File: config.mk
export PLATFORM = asap7
export DESIGN_NAME = cnt0_counter_core
export DESIGN_NICKNAME = d
export VERILOG_FILES = /design/src/rtl/cnt0_counter_core.sv
export SDC_FILE = /design/constraint.sdc
export NUM_CORES = 1
export LEC_CHECK = 0
export BUFFER_PORTS_ARGS = -buffer_cell BUFx2_ASAP7_75t_R
export CAP_MARGIN = 15
export CORE_MARGIN = 1
export CORE_UTILIZATION = 30
export CORNER = TC
export CTS_CLUSTER_SIZE = 10
export DETAILED_ROUTE_END_ITERATION = 16
export SKIP_CTS_REPAIR_TIMING = 1
export SYNTH_ARGS = -nofsm -noshare
export SYNTH_HDL_FRONTEND = slang
export SYNTH_SLANG_ARGS = --single-unit
export TNS_END_PERCENT = 5
File: constraint.sdc
# times in ps, capacitances in fF
create_clock -name i_clk -period 940 [get_ports i_clk]
set_input_delay 0 -clock i_clk [delete_from_list [all_inputs] [get_ports i_clk]]
set_output_delay 0 -clock i_clk [all_outputs]
set_load 2 [all_outputs]
File: src/rtl/cnt0_counter_core.sv
// cnt0_counter_core: prescaled counter core with periodic down-count (CNT) and saturating up/down (FSM) modes.
module cnt0_counter_core #(
  parameter int BIT_WIDTH = 14
) (
  input  logic                 i_clk,
  input  logic                 i_reset_n,
  input  logic                 i_cnt_reset_n,
  input  logic                 i_mode,
  input  logic                 i_up,
  input  logic                 i_keep,
  input  logic [1:0]           i_div_sel,
  input  logic [BIT_WIDTH-1:0] i_data,
  output logic [BIT_WIDTH-1:0] o_counter,
  output logic                 o_reload
);
  typedef enum logic [1:0] {LOAD, RUN, HOLD} state_t;
  localparam logic [BIT_WIDTH-1:0] ONE = 1;
  state_t                 r_state, w_state_nxt;
  logic [BIT_WIDTH-1:0]   r_counter, w_counter_nxt;
  logic [4:0]             r_presc, w_presc_nxt, w_lim;
  logic                   r_reload, w_reload_nxt, w_tick, w_hold;
  assign o_counter = r_counter;
  assign o_reload  = r_reload;
  assign w_lim  = i_div_sel == 2'd0 ? 5'd0 : i_div_sel == 2'd1 ? 5'd3 : i_div_sel == 2'd2 ? 5'd11 : 5'd23;
  assign w_tick = r_presc >= w_lim;
  assign w_hold = i_mode & i_keep;
  always_ff @(posedge i_clk or negedge i_reset_n)
    if (!i_reset_n) begin
      r_state   <= LOAD;
      r_counter <= '0;
      r_presc   <= '0;
      r_reload  <= 1'b0;
    end else begin
      r_state   <= w_state_nxt;
      r_counter <= w_counter_nxt;
      r_presc   <= w_presc_nxt;
      r_reload  <= w_reload_nxt;
    end
  // A reload request overrides every other condition, in any state.
  always_comb begin
    w_state_nxt   = r_state;
    w_counter_nxt = r_counter;
    w_presc_nxt   = r_presc;
    w_reload_nxt  = 1'b0;
    if (!i_cnt_reset_n || r_state == LOAD) begin
      w_counter_nxt = i_data;
      w_presc_nxt   = '0;
      w_state_nxt   = i_cnt_reset_n ? RUN : LOAD;
    end else if (r_state == RUN) begin
      if (w_hold) w_state_nxt = HOLD;
      else begin
        w_presc_nxt = w_tick ? 5'd0 : r_presc + 5'd1;
        if (w_tick && !i_mode) begin
          w_counter_nxt = r_counter == '0 ? i_data : r_counter - ONE;
          w_reload_nxt  = r_counter == '0;
        end else if (w_tick)
          w_counter_nxt = i_up ? (&r_counter ? r_counter : r_counter + ONE)
                               : (r_counter == '0 ? r_counter : r_counter - ONE);
      end
    end else
      w_state_nxt = w_hold ? HOLD : RUN;
  end
endmodule
After elaboration in Yosys (flattened, before gate mapping):

Index checks and enable logic that the tools add are counted.

* $mul: 0
* reduce and logical (&&, ||, !) cells: 12
* $add $sub $neg: 3
* $lt $le $gt $ge: 1
* divide/modulo/power cells: 0
* shift-type cells: 0
* equality and inequality tests: 7
* mux-type cells: 25
* bitwise operators: 1

Operators by type and width (number)
* 14-bit two-way mux: 9
* 5-bit two-way mux: 7
* 14-bit by 1-bit adder with 14-bit output (second input constant): 1
* 14-bit zero test: 1
* 14-bit AND reduction: 1
* 14-bit by 1-bit subtractor with 14-bit output (second input constant): 1
* 2-bit two-way mux: 4
* 4-bit inequality test (second input constant): 2
* 5-bit by 1-bit adder with 5-bit output (second input constant): 1
* 5-bit greater-or-equal comparator: 1
* 1-bit two-way mux: 5
* 5-bit AND reduction: 1
* 2-bit by 1-bit == test with 1-bit output (second input constant): 2
* 2-bit zero test: 2
* 3-bit inequality test (second input constant): 1
* 3-bit nonzero test: 1
* 2-bit == test (second input constant): 1
* 1-bit zero test: 2
* 2-bit by 1-bit inequality test with 1-bit output (second input constant): 1
* 2-bit AND reduction: 1
* 2-bit nonzero test: 1
* 1-bit bitwise AND: 1
* 1-bit logical AND: 1
* 1-bit logical OR: 1

* memory bits (writable): 0
* memories kept: 0
* latch bits: 0
* bits in read-only memories: 0
* output and inout port bits: 15
* bits in registers: 22
* word-level logic and storage cells: 53
* bits of input ports: 22

Logic depth before layout (Yosys ltp):

Gate-level depths: netlist of run 1.

* depth in word-level cells: 10
* depth in mapped cells: 9
* gate-level depth less buffers: 6

Least setup slack after synthesis of run 1:

Ideal clock, no wire load.

* path type: register -> register
* from: register r_counter[3], in the netlist o_counter[3]
* to: register r_counter[5], in the netlist o_counter[5]
* period minus slack after synthesis: 330.8 ps
* setup time: 27.5 ps
* path buffers: 3
* cell stages (with the launch flop): 10
* arrival time: 303.3 ps
* data required time: 912.5 ps
* path slack: 609.2 ps
* cell sequence: DFFASRHQNx1 BUFx6f OR5x1 BUFx3 OR2x2 OA33x2 OA21x2 BUFx3 OA21x2 OAI22x1

* longest elaborated chain between the ends: 8
* elaborated cells on any way between the ends: 16
* classes of those cells: add/sub (2); eq/ne (2); mux (9); reduce/logical (3)

Ends and longest elaborated chain
* start: declaration: RTL line 19 `logic [BIT_WIDTH-1:0] r_counter, w_counter_nxt;`
* start signal: assignment: RTL line 35 `r_counter <= w_counter_nxt;`
* 14-bit by 1-bit subtractor with 14-bit output or 14-bit by 1-bit adder with 14-bit output (tied branches): RTL line 54, 58, 57
* 14-bit two-way mux (on tied branches): RTL line 58, 57
* 14-bit two-way mux: RTL line 57 `w_counter_nxt = i_up ? (&r_counter ? r_counter : r_counter + ONE)`
* 14-bit two-way mux: RTL line 56 `end else if (w_tick)`
* 14-bit two-way mux: RTL line 53 `if (w_tick && !i_mode) begin`
* 14-bit two-way mux: RTL line 50 `if (w_hold) w_state_nxt = HOLD;`
* 14-bit two-way mux: RTL line 49 `end else if (r_state == RUN) begin`
* 14-bit two-way mux: RTL line 45 `if (!i_cnt_reset_n || r_state == LOAD) begin`

Several ways; a longest one is shown, not always the timed one. The select of a mux whose other input is x is not followed.
A chain may end at the register's enable or synchronous reset.

Worst setup path after layout of run 1:

* from: register r_counter[5], in the netlist o_counter[5]
* to: register r_counter[0], in the netlist o_counter[0]

* longest elaborated chain between the ends: 6
* elaborated cells on any way between the ends: 10
* classes of those cells: eq/ne (2); mux (5); reduce/logical (3)

Ends and longest elaborated chain
* 14-bit zero test: RTL line 54, 58
* 14-bit two-way mux: RTL line 54 `w_counter_nxt = r_counter == '0 ? i_data : r_counter - ONE;`
* 14-bit two-way mux: RTL line 53
* 14-bit two-way mux: RTL line 50
* 14-bit two-way mux: RTL line 49
* 14-bit two-way mux: RTL line 45

Several ways; a longest one is shown, not always the timed one. The select of a mux whose other input is x is not followed.

==> results of run 1 <==
[power by group through the flow]
stage                     logic (mW)  registers (mW)  clock network (mW)
after CTS                     0.0435          0.0358              0.0167
after global routing          0.0477          0.0365              0.0172
after floorplan               0.0457          0.0287                   0
final                         0.0452          0.0360              0.0163
after detailed placement      0.0434          0.0366                   0
after global placement        0.0432          0.0365                   0
[per-layer routing]
| layer | global-route usage | wire length (um) |
|---|---|---|
| M6 | 0 | 0 |
| M5 | 0.0106 | 18 |
| M2 | 0.155 | 324 |
| M7 | 0 | 0 |
| M4 | 0.0209 | 70 |
| M3 | 0.129 | 401 |
[layout make-up]
type                       instances  area [sq um]  share of cell area
multi-input combinational        199          21.4               0.550
clock buffer                       4         0.394              0.0101
tap                               76          2.22              0.0570
timing repair buffer              62          4.52               0.116
inverter                          25          1.09              0.0281
tie                               22         0.962              0.0247
sequential                        22          8.34               0.214
[state kept, by name (all words and copies together), names as in the netlist]
| signal | cells |
|---|---|
| r_state | 2 |
| r_presc | 5 |
| o_counter | 14 |
| o_reload | 1 |
[per-stage QoR]
step / power [mW] / worst slack [ps] / utilization
final: 0.0975 / 548 / 0.364
after global routing: 0.101 / 538 / 0.364
after CTS: 0.0960 / 554 / 0.346
after detailed placement: 0.0800 / 558 / 0.343
after global placement: 0.0797 / 564 / 0.343
after floorplan: 0.0745 / 609 / -
[worst max-delay path by stage]
stage / startpoint / to / depth (start not counted)
2_1_floorplan: o_counter[3] / o_counter[5] / 9
3_3_place_gp: o_counter[3] / o_counter[0] / 6
3_5_place_dp: o_counter[5] / o_counter[4] / 6
4_1_cts: o_counter[5] / o_counter[0] / 6
5_1_grt: o_counter[5] / o_counter[0] / 6
6_report: o_counter[5] / o_counter[0] / 6
[worst max-delay path: stages, from the launching register on]
cell         delay, ps
DFFASRHQNx1        120
AND5x1              66
NAND3x1             19
OA33x2              46
OAI21x1             64
OR3x1               33
OA211x2             26
[cell usage in the layout (no fill, tap or decap)]
| cell | Yosys | layout |
|---|---|---|
| AND2x2 | 14 | 14 |
| AND3x1 | 13 | 13 |
| AND4x1 | 14 | 14 |
| AND5x1 | 4 | 4 |
| AO211x2 | 1 | 1 |
| AO21x1 | 24 | 24 |
| AO221x1 | 3 | 3 |
| AO22x1 | 2 | 2 |
| AO32x1 | 6 | 6 |
| AOI21x1 | 4 | 4 |
| AOI22x1 | 1 | 1 |
| BUFx2 | 13 | 65 |
| BUFx8 | 0 | 1 |
| DFFASRHQNx1 | 22 | 22 |
| INVx1 | 25 | 25 |
| NAND2x1 | 22 | 22 |
| NAND3x1 | 2 | 2 |
| NOR2x1 | 5 | 5 |
| NOR3x1 | 3 | 3 |
| OA211x2 | 8 | 8 |
| OA21x2 | 17 | 17 |
| OA221x2 | 1 | 1 |
| OA222x2 | 2 | 2 |
| OA22x2 | 3 | 3 |
| OA31x2 | 1 | 1 |
| OA33x2 | 1 | 1 |
| OAI21x1 | 5 | 5 |
| OAI22x1 | 3 | 3 |
| OR2x2 | 8 | 8 |
| OR3x1 | 12 | 12 |
| OR4x1 | 4 | 4 |
| OR5x1 | 4 | 4 |
| TIEHIx1 | 1 | 22 |
| XNOR2x2 | 10 | 10 |
| XOR2x2 | 2 | 2 |
[synthesized netlist by cell type, drive strengths merged, types with 4 or more instances]
cell / n / share of area
NOR2: 5 / 0.013
AO21: 24 / 0.064
OR2: 8 / 0.021
OA211: 8 / 0.028
OA21: 17 / 0.053
OAI21: 5 / 0.018
NAND2: 22 / 0.059
INV: 25 / 0.033
BUF: 23 / 0.061
OR3: 12 / 0.032
AND4: 14 / 0.043
OR5: 4 / 0.014
OR4: 4 / 0.012
AND5: 4 / 0.014
XNOR2: 10 / 0.049
AO32: 6 / 0.021
AOI21: 4 / 0.014
AND3: 13 / 0.035
AND2: 14 / 0.037
DFFASRHQN: 22 / 0.25
[cell families (layout without fill, tap and decap cells)]
| family | count (synthesis) | count (layout) | share of synthesized area |
|---|---|---|---|
| AND/OR/NAND/NOR | 105 | 105 | 0.306 |
| AO/OA/AOI/OAI | 82 | 82 | 0.287 |
| buffers and inverters | 48 | 91 | 0.0941 |
| flip-flops | 22 | 22 | 0.254 |
| XOR/XNOR | 12 | 12 | 0.0586 |
| other | 1 | 22 | 0.00133 |
==> results.cfg, run 1 <==
[worst_hold_path]
min_from = i_cnt_reset_n
whs_endpoint = r_presc[1]
min_path_cells = 4
hp-class = in2reg

[layout]
final.fill_count = 572
design_area_sq_um = 38.9
area_delta_synth_final_pct = 18.4
antenna_cells = 0
stdcell_count = 410
final_layout_size_suffix_gt1_frac = 0.401
layout.nets = 357

[sta]
max_freq_mhz = 2550
rsz0062_at_grt = no
tns_ps = 0
period_needed_ps = 392
final-setup-viol-count = 0
hold_ws_ps = 0.521
hold_violations = 0
tightest_slew_ps = 137
finalCritPeriodShare = 0.417
slew_headroom = 0.571
clock_skew_ps = 5.15
drv_slew = 0

[clock_tree]
cts_made_buffers = 3
root_buffer = BUFx2
clockBufferDepth = 2
cts.sinks = 22
clock_latency_ps = 51
cts_tree = done
cts.clk_slew.worst_paths_ps = 41
h-tree-depth = 1

[place]
dp_hpwl_um = 595
io_buffers = 36
place.gp.congestion = 0.568
dpl.cell_count = 380
placed_area_sq_um = 36.6

[setup_path]
r2r-end = o_counter[0]
critPathMaxFanout = 17
crit_arrival_ps = 429
rr_worst_depth = 6
timing.rr.start = o_counter[5]
reg2reg_slack_ps = 548
critPathKind = reg2reg
required_ps = 977
worst_setup_path_end_kind = flop
cp-start-kind = flop

[global_routing]
grt_start_max_net_pins = 23
overflow = 0
gr-usage-all-layers = 0.0649
grt_pass1_wl_um = 1280
grt_pass1_vias = 2538

[synth]
netlist_instances = 270
async_flop_share = 1.00
ys_types = 36
ys.flop_type = DFFASRHQNx1
yosysWarnings = 1
synth-seq-area-share = 0.254
synth_area_sq_um = 32.9
ys_seq_elements = 22
syn_avg_cell_area_sq_um = 0.122

[pwr]
intPower_mw = 0.0560
pwr-share-clk = 0.167
swShare = 0.425
power.switching_mw = 0.0414
p_seq_frac = 0.370
vdd_drop_max_mv = 0.801
cellLeakagePower_nw = 26.3
pwr-share-comb = 0.463
powerDensity_nw_per_um2 = 2500

[die]
initial_core_util = 0.307
die_area_sq_um = 155
rows = 38
core_area_sq_um = 107
fp.dieH_um = 12.5
dieWidth_um = 12.5
boundaryPins = 37

[outcome]
outcome = completed

[detailed_routing]
vias = 2813
ant_nets = 0
via_per_inst = 6.86
avgRoutedWirePerCell_um = 1.99
drt_iter0_drc = 65
drt_pass1_iterations = 3
drt_wl_total_um = 814
drc_errors = 0

[job]
cap_violations = 0
(Power assumes the default switching activity.)
==> run 2, diff against run 1 <==
--- a/config.mk
+++ b/config.mk
@@ -5,6 +5,7 @@
 export SDC_FILE = /design/constraint.sdc
 export NUM_CORES = 1
 export LEC_CHECK = 0
+export ABC_AREA = 1
 export BUFFER_PORTS_ARGS = -buffer_cell BUFx2_ASAP7_75t_R
 export CAP_MARGIN = 15
 export CORE_MARGIN = 1
==> constraint.sdc (replaced) <==
# times in ps, capacitances in fF
create_clock -name i_clk -period 317 [get_ports i_clk]
set_input_delay 0 -clock i_clk [delete_from_list [all_inputs] [get_ports i_clk]]
set_output_delay 0 -clock i_clk [all_outputs]
set_load 2 [all_outputs]
==> run 2 against run 1 <==
  * The flow now finishes with violations (hold timing)
  * First-iteration DRC count shrank 40%
  * Sequential share of layout area shrank 5.3 points
  * Critical endpoint is now o_counter[4]
  * Routed wire length grew 12%
  * Area after synthesis grew 22%
  * Highest routed layer unchanged
==> results.cfg, run 2 <==
[synth]
yosysWarnings = 1
synth_common_cells = NAND2x1, NOR2x1, OAI21x1
syn_avg_cell_area_sq_um = 0.117
synth_top_area_frac = 0.208
synth.most_common_cell = NAND2x1
synth_top_area_cell = DFFASRHQNx1
synth_area_sq_um = 40.1
ys_top_cells_by_area = DFFASRHQNx1, NAND2x1, OAI21x1
ys.flop_type = DFFASRHQNx1
async_flop_share = 1.00
ys_types = 29
netlist_instances = 342
synth-seq-area-share = 0.208
ys_seq_elements = 22

[sta]
rsz0062_at_grt = yes
hold_ws_ps = -1.73
clock_skew_ps = 3.01
slew_headroom = 0.676
final-setup-viol-count = 0
drv_slew = 0
max_freq_mhz = 3260
hold_violations = 2
period_needed_ps = 307
finalCritPeriodShare = 0.968
tightest_slew_ps = 104
tns_ps = 0

[setup_path]
worst_setup_path_end_kind = flop
cp-start-kind = flop
critPathMaxFanout = 8
critPathKind = reg2reg
required_ps = 355
crit_arrival_ps = 345

[pwr]
cellLeakagePower_nw = 37.6
swShare = 0.466
pwr-share-clk = 0.121
powerDensity_nw_per_um2 = 7640
power.switching_mw = 0.185
p_seq_frac = 0.236
intPower_mw = 0.211
pwr-share-comb = 0.643
vdd_drop_max_mv = 2.12

[die]
dieWidth_um = 13.6
die_area_sq_um = 184
rows = 42
fp.dieH_um = 13.6
boundaryPins = 37
core_area_sq_um = 130
initial_core_util = 0.308

[detailed_routing]
avgRoutedWirePerCell_um = 1.65
drt_iter0_drc = 39
via_per_inst = 5.91
ant_nets = 0
vias = 3266
drt_pass1_iterations = 4
drt_wl_total_um = 911
drc_errors = 0

[layout]
layout_common_cells = BUFx2, NAND2x1, NOR2x1
largest_reg_flops = 14
stdcell_count = 553
final.fill_count = 711
layout_commonest_cell = BUFx2
layout.nets = 492
design_area_sq_um = 51.8
antenna_cells = 0
area_delta_synth_final_pct = 28.9
final_layout_size_suffix_gt1_frac = 0.388
utilization = 0.397

[clock_tree]
clockBufferDepth = 2
cts.clk_slew.worst_paths_ps = 27
h-tree-depth = 1
cts_made_buffers = 3
root_buffer = BUFx4
clock_latency_ps = 55
cts_tree = done
cts.sinks = 22

[place]
dp_hpwl_um = 746
placed_area_sq_um = 48.3
dpl.cell_count = 508
io_buffers = 36
place.gp.congestion = 0.571

[worst_hold_path]
hp-class = in2reg

[global_routing]
grt_start_max_net_pins = 23
grt_pass1_wl_um = 1430
grt_pass1_vias = 2946
overflow = 0
gr-usage-all-layers = 0.0623

[outcome]
outcome = finished, violations left
violations = hold timing

[job]
cap_violations = 0
## run 2: changes by cell type after synthesis, moves of 10 or more
cell / change
NOR2x1: +41
NAND2x1: +35
OAI21x1: +35
AOI21x1: +23
AO21x1: -13
OA21x2: -12
AND4x1: -11
XOR2x2: +11
OR3x1: -10
## run 2: cells by family (layout without fill, tap and decap cells)
group	after synthesis	after routing	share of synthesized area
AOI/OAI and AO/OA	88	88	0.254
xor gates and xnor gates	14	14	0.0559
buffers and inverters	55	161	0.0868
DFF	22	22	0.208
other	1	22	0.00109
and+or+nand+nor	162	162	0.394
## run 2: final timing paths
kind / start / endpoint / slack, ps / cells past startpoint
hold reg to reg: r_presc[0] / r_presc[0] / 73 / 2
min in group asynchronous: i_reset_n / o_counter[12] / 3 / 4
setup / recovery: o_counter[9] / o_counter[4] / 10 / 11
setup reg to reg: o_counter[9] / o_counter[4] / 10 / 11
hold / removal: i_data[7] / o_counter[7] / -2 / 5
max in group asynchronous: i_reset_n / o_counter[1] / 288 / 4
## run 2: critical path: stages (launching register included)
cell and delay, ps:
DFFASRHQNx1 75, BUFx3 31, NOR2x1 17, AND3x1 23, NAND2x1 22, NOR2x1 16
OAI21x1 23, INVx2 14, NOR2x2 13, BUFx6f 24, OAI21x1 15, OAI21x1 15
## run 2: per-stage QoR
| stage | power, mW | setup WS [ps] | hold WS, ps |
|---|---|---|---|
| floorplan | 0.287 | -16.5 | -21.2 |
| global placement | 0.340 | 8.51 | 20.5 |
| detailed placement | 0.343 | 3.22 | 20.7 |
| CTS | 0.391 | 2.91 | -42.8 |
| global route | 0.414 | -2.76 | 0.809 |
| finish | 0.396 | 10.0 | -1.73 |
## run 2: per-layer routing
metal,vias up,routed length [um],track usage
M1,1324,-,-
M2,1803,383,0.141
M3,116,456,0.132
M4,23,49,0.0125
M5,0,22,0.0163
M6,0,0,0
M7,-,0,0
## run 2: cell type report
| cell class | count | area, sq um | share of cell area |
|---|---|---|---|
| tap | 84 | 2.45 | 0.0473 |
| tie | 22 | 0.962 | 0.0186 |
| inverter | 36 | 1.60 | 0.0310 |
| clock buffer | 3 | 0.306 | 0.00592 |
| sequential | 22 | 8.34 | 0.161 |
| multi-input combinational | 264 | 28.3 | 0.547 |
| timing repair buffer | 121 | 9.70 | 0.187 |
| clock inverter | 1 | 0.0729 | 0.00141 |
## run 2: power groups by stage
stage	sequential [mW]	clock [mW]	combinational [mW]
2_1_floorplan	0.0932	0	0.193
3_3_place_gp	0.0954	0	0.245
3_5_place_dp	0.0954	0	0.247
4_1_cts	0.0936	0.0493	0.248
5_1_grt	0.0947	0.0512	0.268
6_report	0.0935	0.0478	0.254
==> run 3, diff against run 2 <==
--- a/config.mk
+++ b/config.mk
@@ -9,10 +9,11 @@
 export BUFFER_PORTS_ARGS = -buffer_cell BUFx2_ASAP7_75t_R
 export CAP_MARGIN = 15
 export CORE_MARGIN = 1
-export CORE_UTILIZATION = 30
+export CORE_UTILIZATION = 54
 export CORNER = TC
 export CTS_CLUSTER_SIZE = 10
 export DETAILED_ROUTE_END_ITERATION = 16
+export PLACE_DENSITY = 0.79
 export SKIP_CTS_REPAIR_TIMING = 1
 export SYNTH_ARGS = -nofsm -noshare
 export SYNTH_HDL_FRONTEND = slang
==> run 3 against run 2 <==
  * The run still ends with hold timing unresolved
  * Final cell count fell by 2.5%
  * Clock power fell by 13%
  * Sequential share of layout area fell by 0.068 points
  * Clock skew rose by 3.1 ps
==> results.cfg, run 3 (synthesis gave the netlist of run 2 again) <==
[outcome]
outcome = finished, violations left
violations = hold timing

[global_routing]
grt_pass1_vias = 3127
grt_start_max_net_pins = 23
overflow = 0
grt_pass1_wl_um = 1420
gr-usage-all-layers = 0.0983

[sta]
slew_headroom = 0.656
rsz0062_at_grt = yes
period_needed_ps = 315
drv_slew = 0
tightest_slew_ps = 110
clock_skew_ps = 6.11
hold_violations = 4
fin_ws_ps = 1.64
finalCritPeriodShare = 0.995
hold_ws_ps = -0.914
final-setup-viol-count = 0
max_freq_mhz = 3170

[pwr]
swShare = 0.476
powerDensity_nw_per_um2 = 7640
power.switching_mw = 0.189
pwr-share-comb = 0.659
total_power_mw = 0.397
pwr-share-clk = 0.104
cellLeakagePower_nw = 38.9
p_seq_frac = 0.237
vdd_drop_max_mv = 2.33
intPower_mw = 0.208

[detailed_routing]
drc_errors = 0
via_per_inst = 6.31
avgRoutedWirePerCell_um = 1.67
ant_nets = 0
drt_iter0_drc = 18
drt_pass1_iterations = 3
vias = 3401
drt_wl_total_um = 899

[layout]
largest_reg_flops = 14
layout_common_cells = BUFx2, NAND2x1, BUFx3
layout.nets = 500
antenna_cells = 0
final.fill_count = 406
area_delta_synth_final_pct = 29.5
utilization = 0.723
layout_commonest_cell = BUFx2
final_layout_size_suffix_gt1_frac = 0.409
register_area_sq_um = 8.34
multiInputGateArea_sq_um = 28.5

[setup_path]
required_ps = 350
critPathMaxFanout = 6
critPathTopFamily = simple AND/OR/NAND/NOR gates
crit_arrival_ps = 348
cp-start-kind = flop
slowest_stage = DFFASRHQNx1
worst_setup_path_end_kind = flop
reg2reg_slack_ps = 2
cp_cell_sequence = NOR2x1, NAND2x1, AOI21x1, NOR2x1, AO21x1, INVx1, NAND2x2, BUFx6f, NAND2x1, NAND2x1
cp.buffers_inverters = 2
worst_path_largest_cell_delay_ps = 70
crit_top_cell = NAND2x1
critPathKind = reg2reg

[die]
die_area_sq_um = 113
initial_core_util = 0.559
core_area_sq_um = 71.9
fp.dieH_um = 10.6
dieWidth_um = 10.6
boundaryPins = 37
rows = 31

[clock_tree]
cts.sinks = 22
cts.clk_slew.worst_paths_ps = 47
cts_made_buffers = 3
clockBufferDepth = 2
cts_tree = done
h-tree-depth = 1
clock_latency_ps = 53
root_buffer = BUFx2

[worst_hold_path]
hp-class = in2reg

[job]
cap_violations = 0

[place]
dp_hpwl_um = 703
place.gp.congestion = 0.592
io_buffers = 36
pre_cts_slack_ps = 0.293
[run 3: path summary, 6_finish.rpt]
check | startpoint | endpoint | cells past startpoint
max in group asynchronous | i_reset_n | o_counter[9] | 4
worst min-delay path | i_data[8] | o_counter[8] | 5
min in group asynchronous | i_reset_n | r_presc[2] | 4
worst max register to register | r_presc[1] | o_counter[6] | 10
worst max-delay path | r_presc[1] | o_counter[6] | 10
worst min register to register | r_state[1] | o_reload | 1
[run 3: cell type report]
cell class                      instances  area share
Inverter                               36      0.0311
Clock inverter                          1     0.00140
Tie cell                               22      0.0185
Sequential cell                        22       0.160
Tap cell                               62      0.0348
Clock buffer                            3     0.00421
Multi-Input combinational cell        264       0.549
Timing Repair Buffer                  129       0.201
[run 3: tightest hold or removal path, cell delays in order]
cell     delay [ps]
BUFx2            15
BUFx2            19
BUFx2            19
OAI21x1          12
OAI21x1           9
[run 3: metrics by stage]
stage | setup TNS (ps) | area, sq um | cells
final | 0 | 52.0 | 539
after global routing | -43.6 | 52.0 | 539
after CTS | -7.09 | 48.4 | 493
after detailed placement | 0 | 48.1 | 489
after global placement | 0 | 48.1 | 489
after floorplan | -118 | 41.1 | 363
[run 3: routing by layer]
layer	up-vias	global-route usage	wire, um
M1	1340	-	-
M2	1861	0.213	312
M3	171	0.221	490
M4	29	0.0174	74
M5	0	0.0189	21
M6	0	0	0
M7	-	0	0
[run 3: power by group through the flow]
stage	Combinational (mW)	Clock, mW	Sequential [mW]
final	0.262	0.0415	0.0941
after global routing	0.274	0.0436	0.0950
after CTS	0.250	0.0415	0.0942
after detailed placement	0.249	0	0.0966
after floorplan	0.193	0	0.0932
after global placement	0.247	0	0.0962
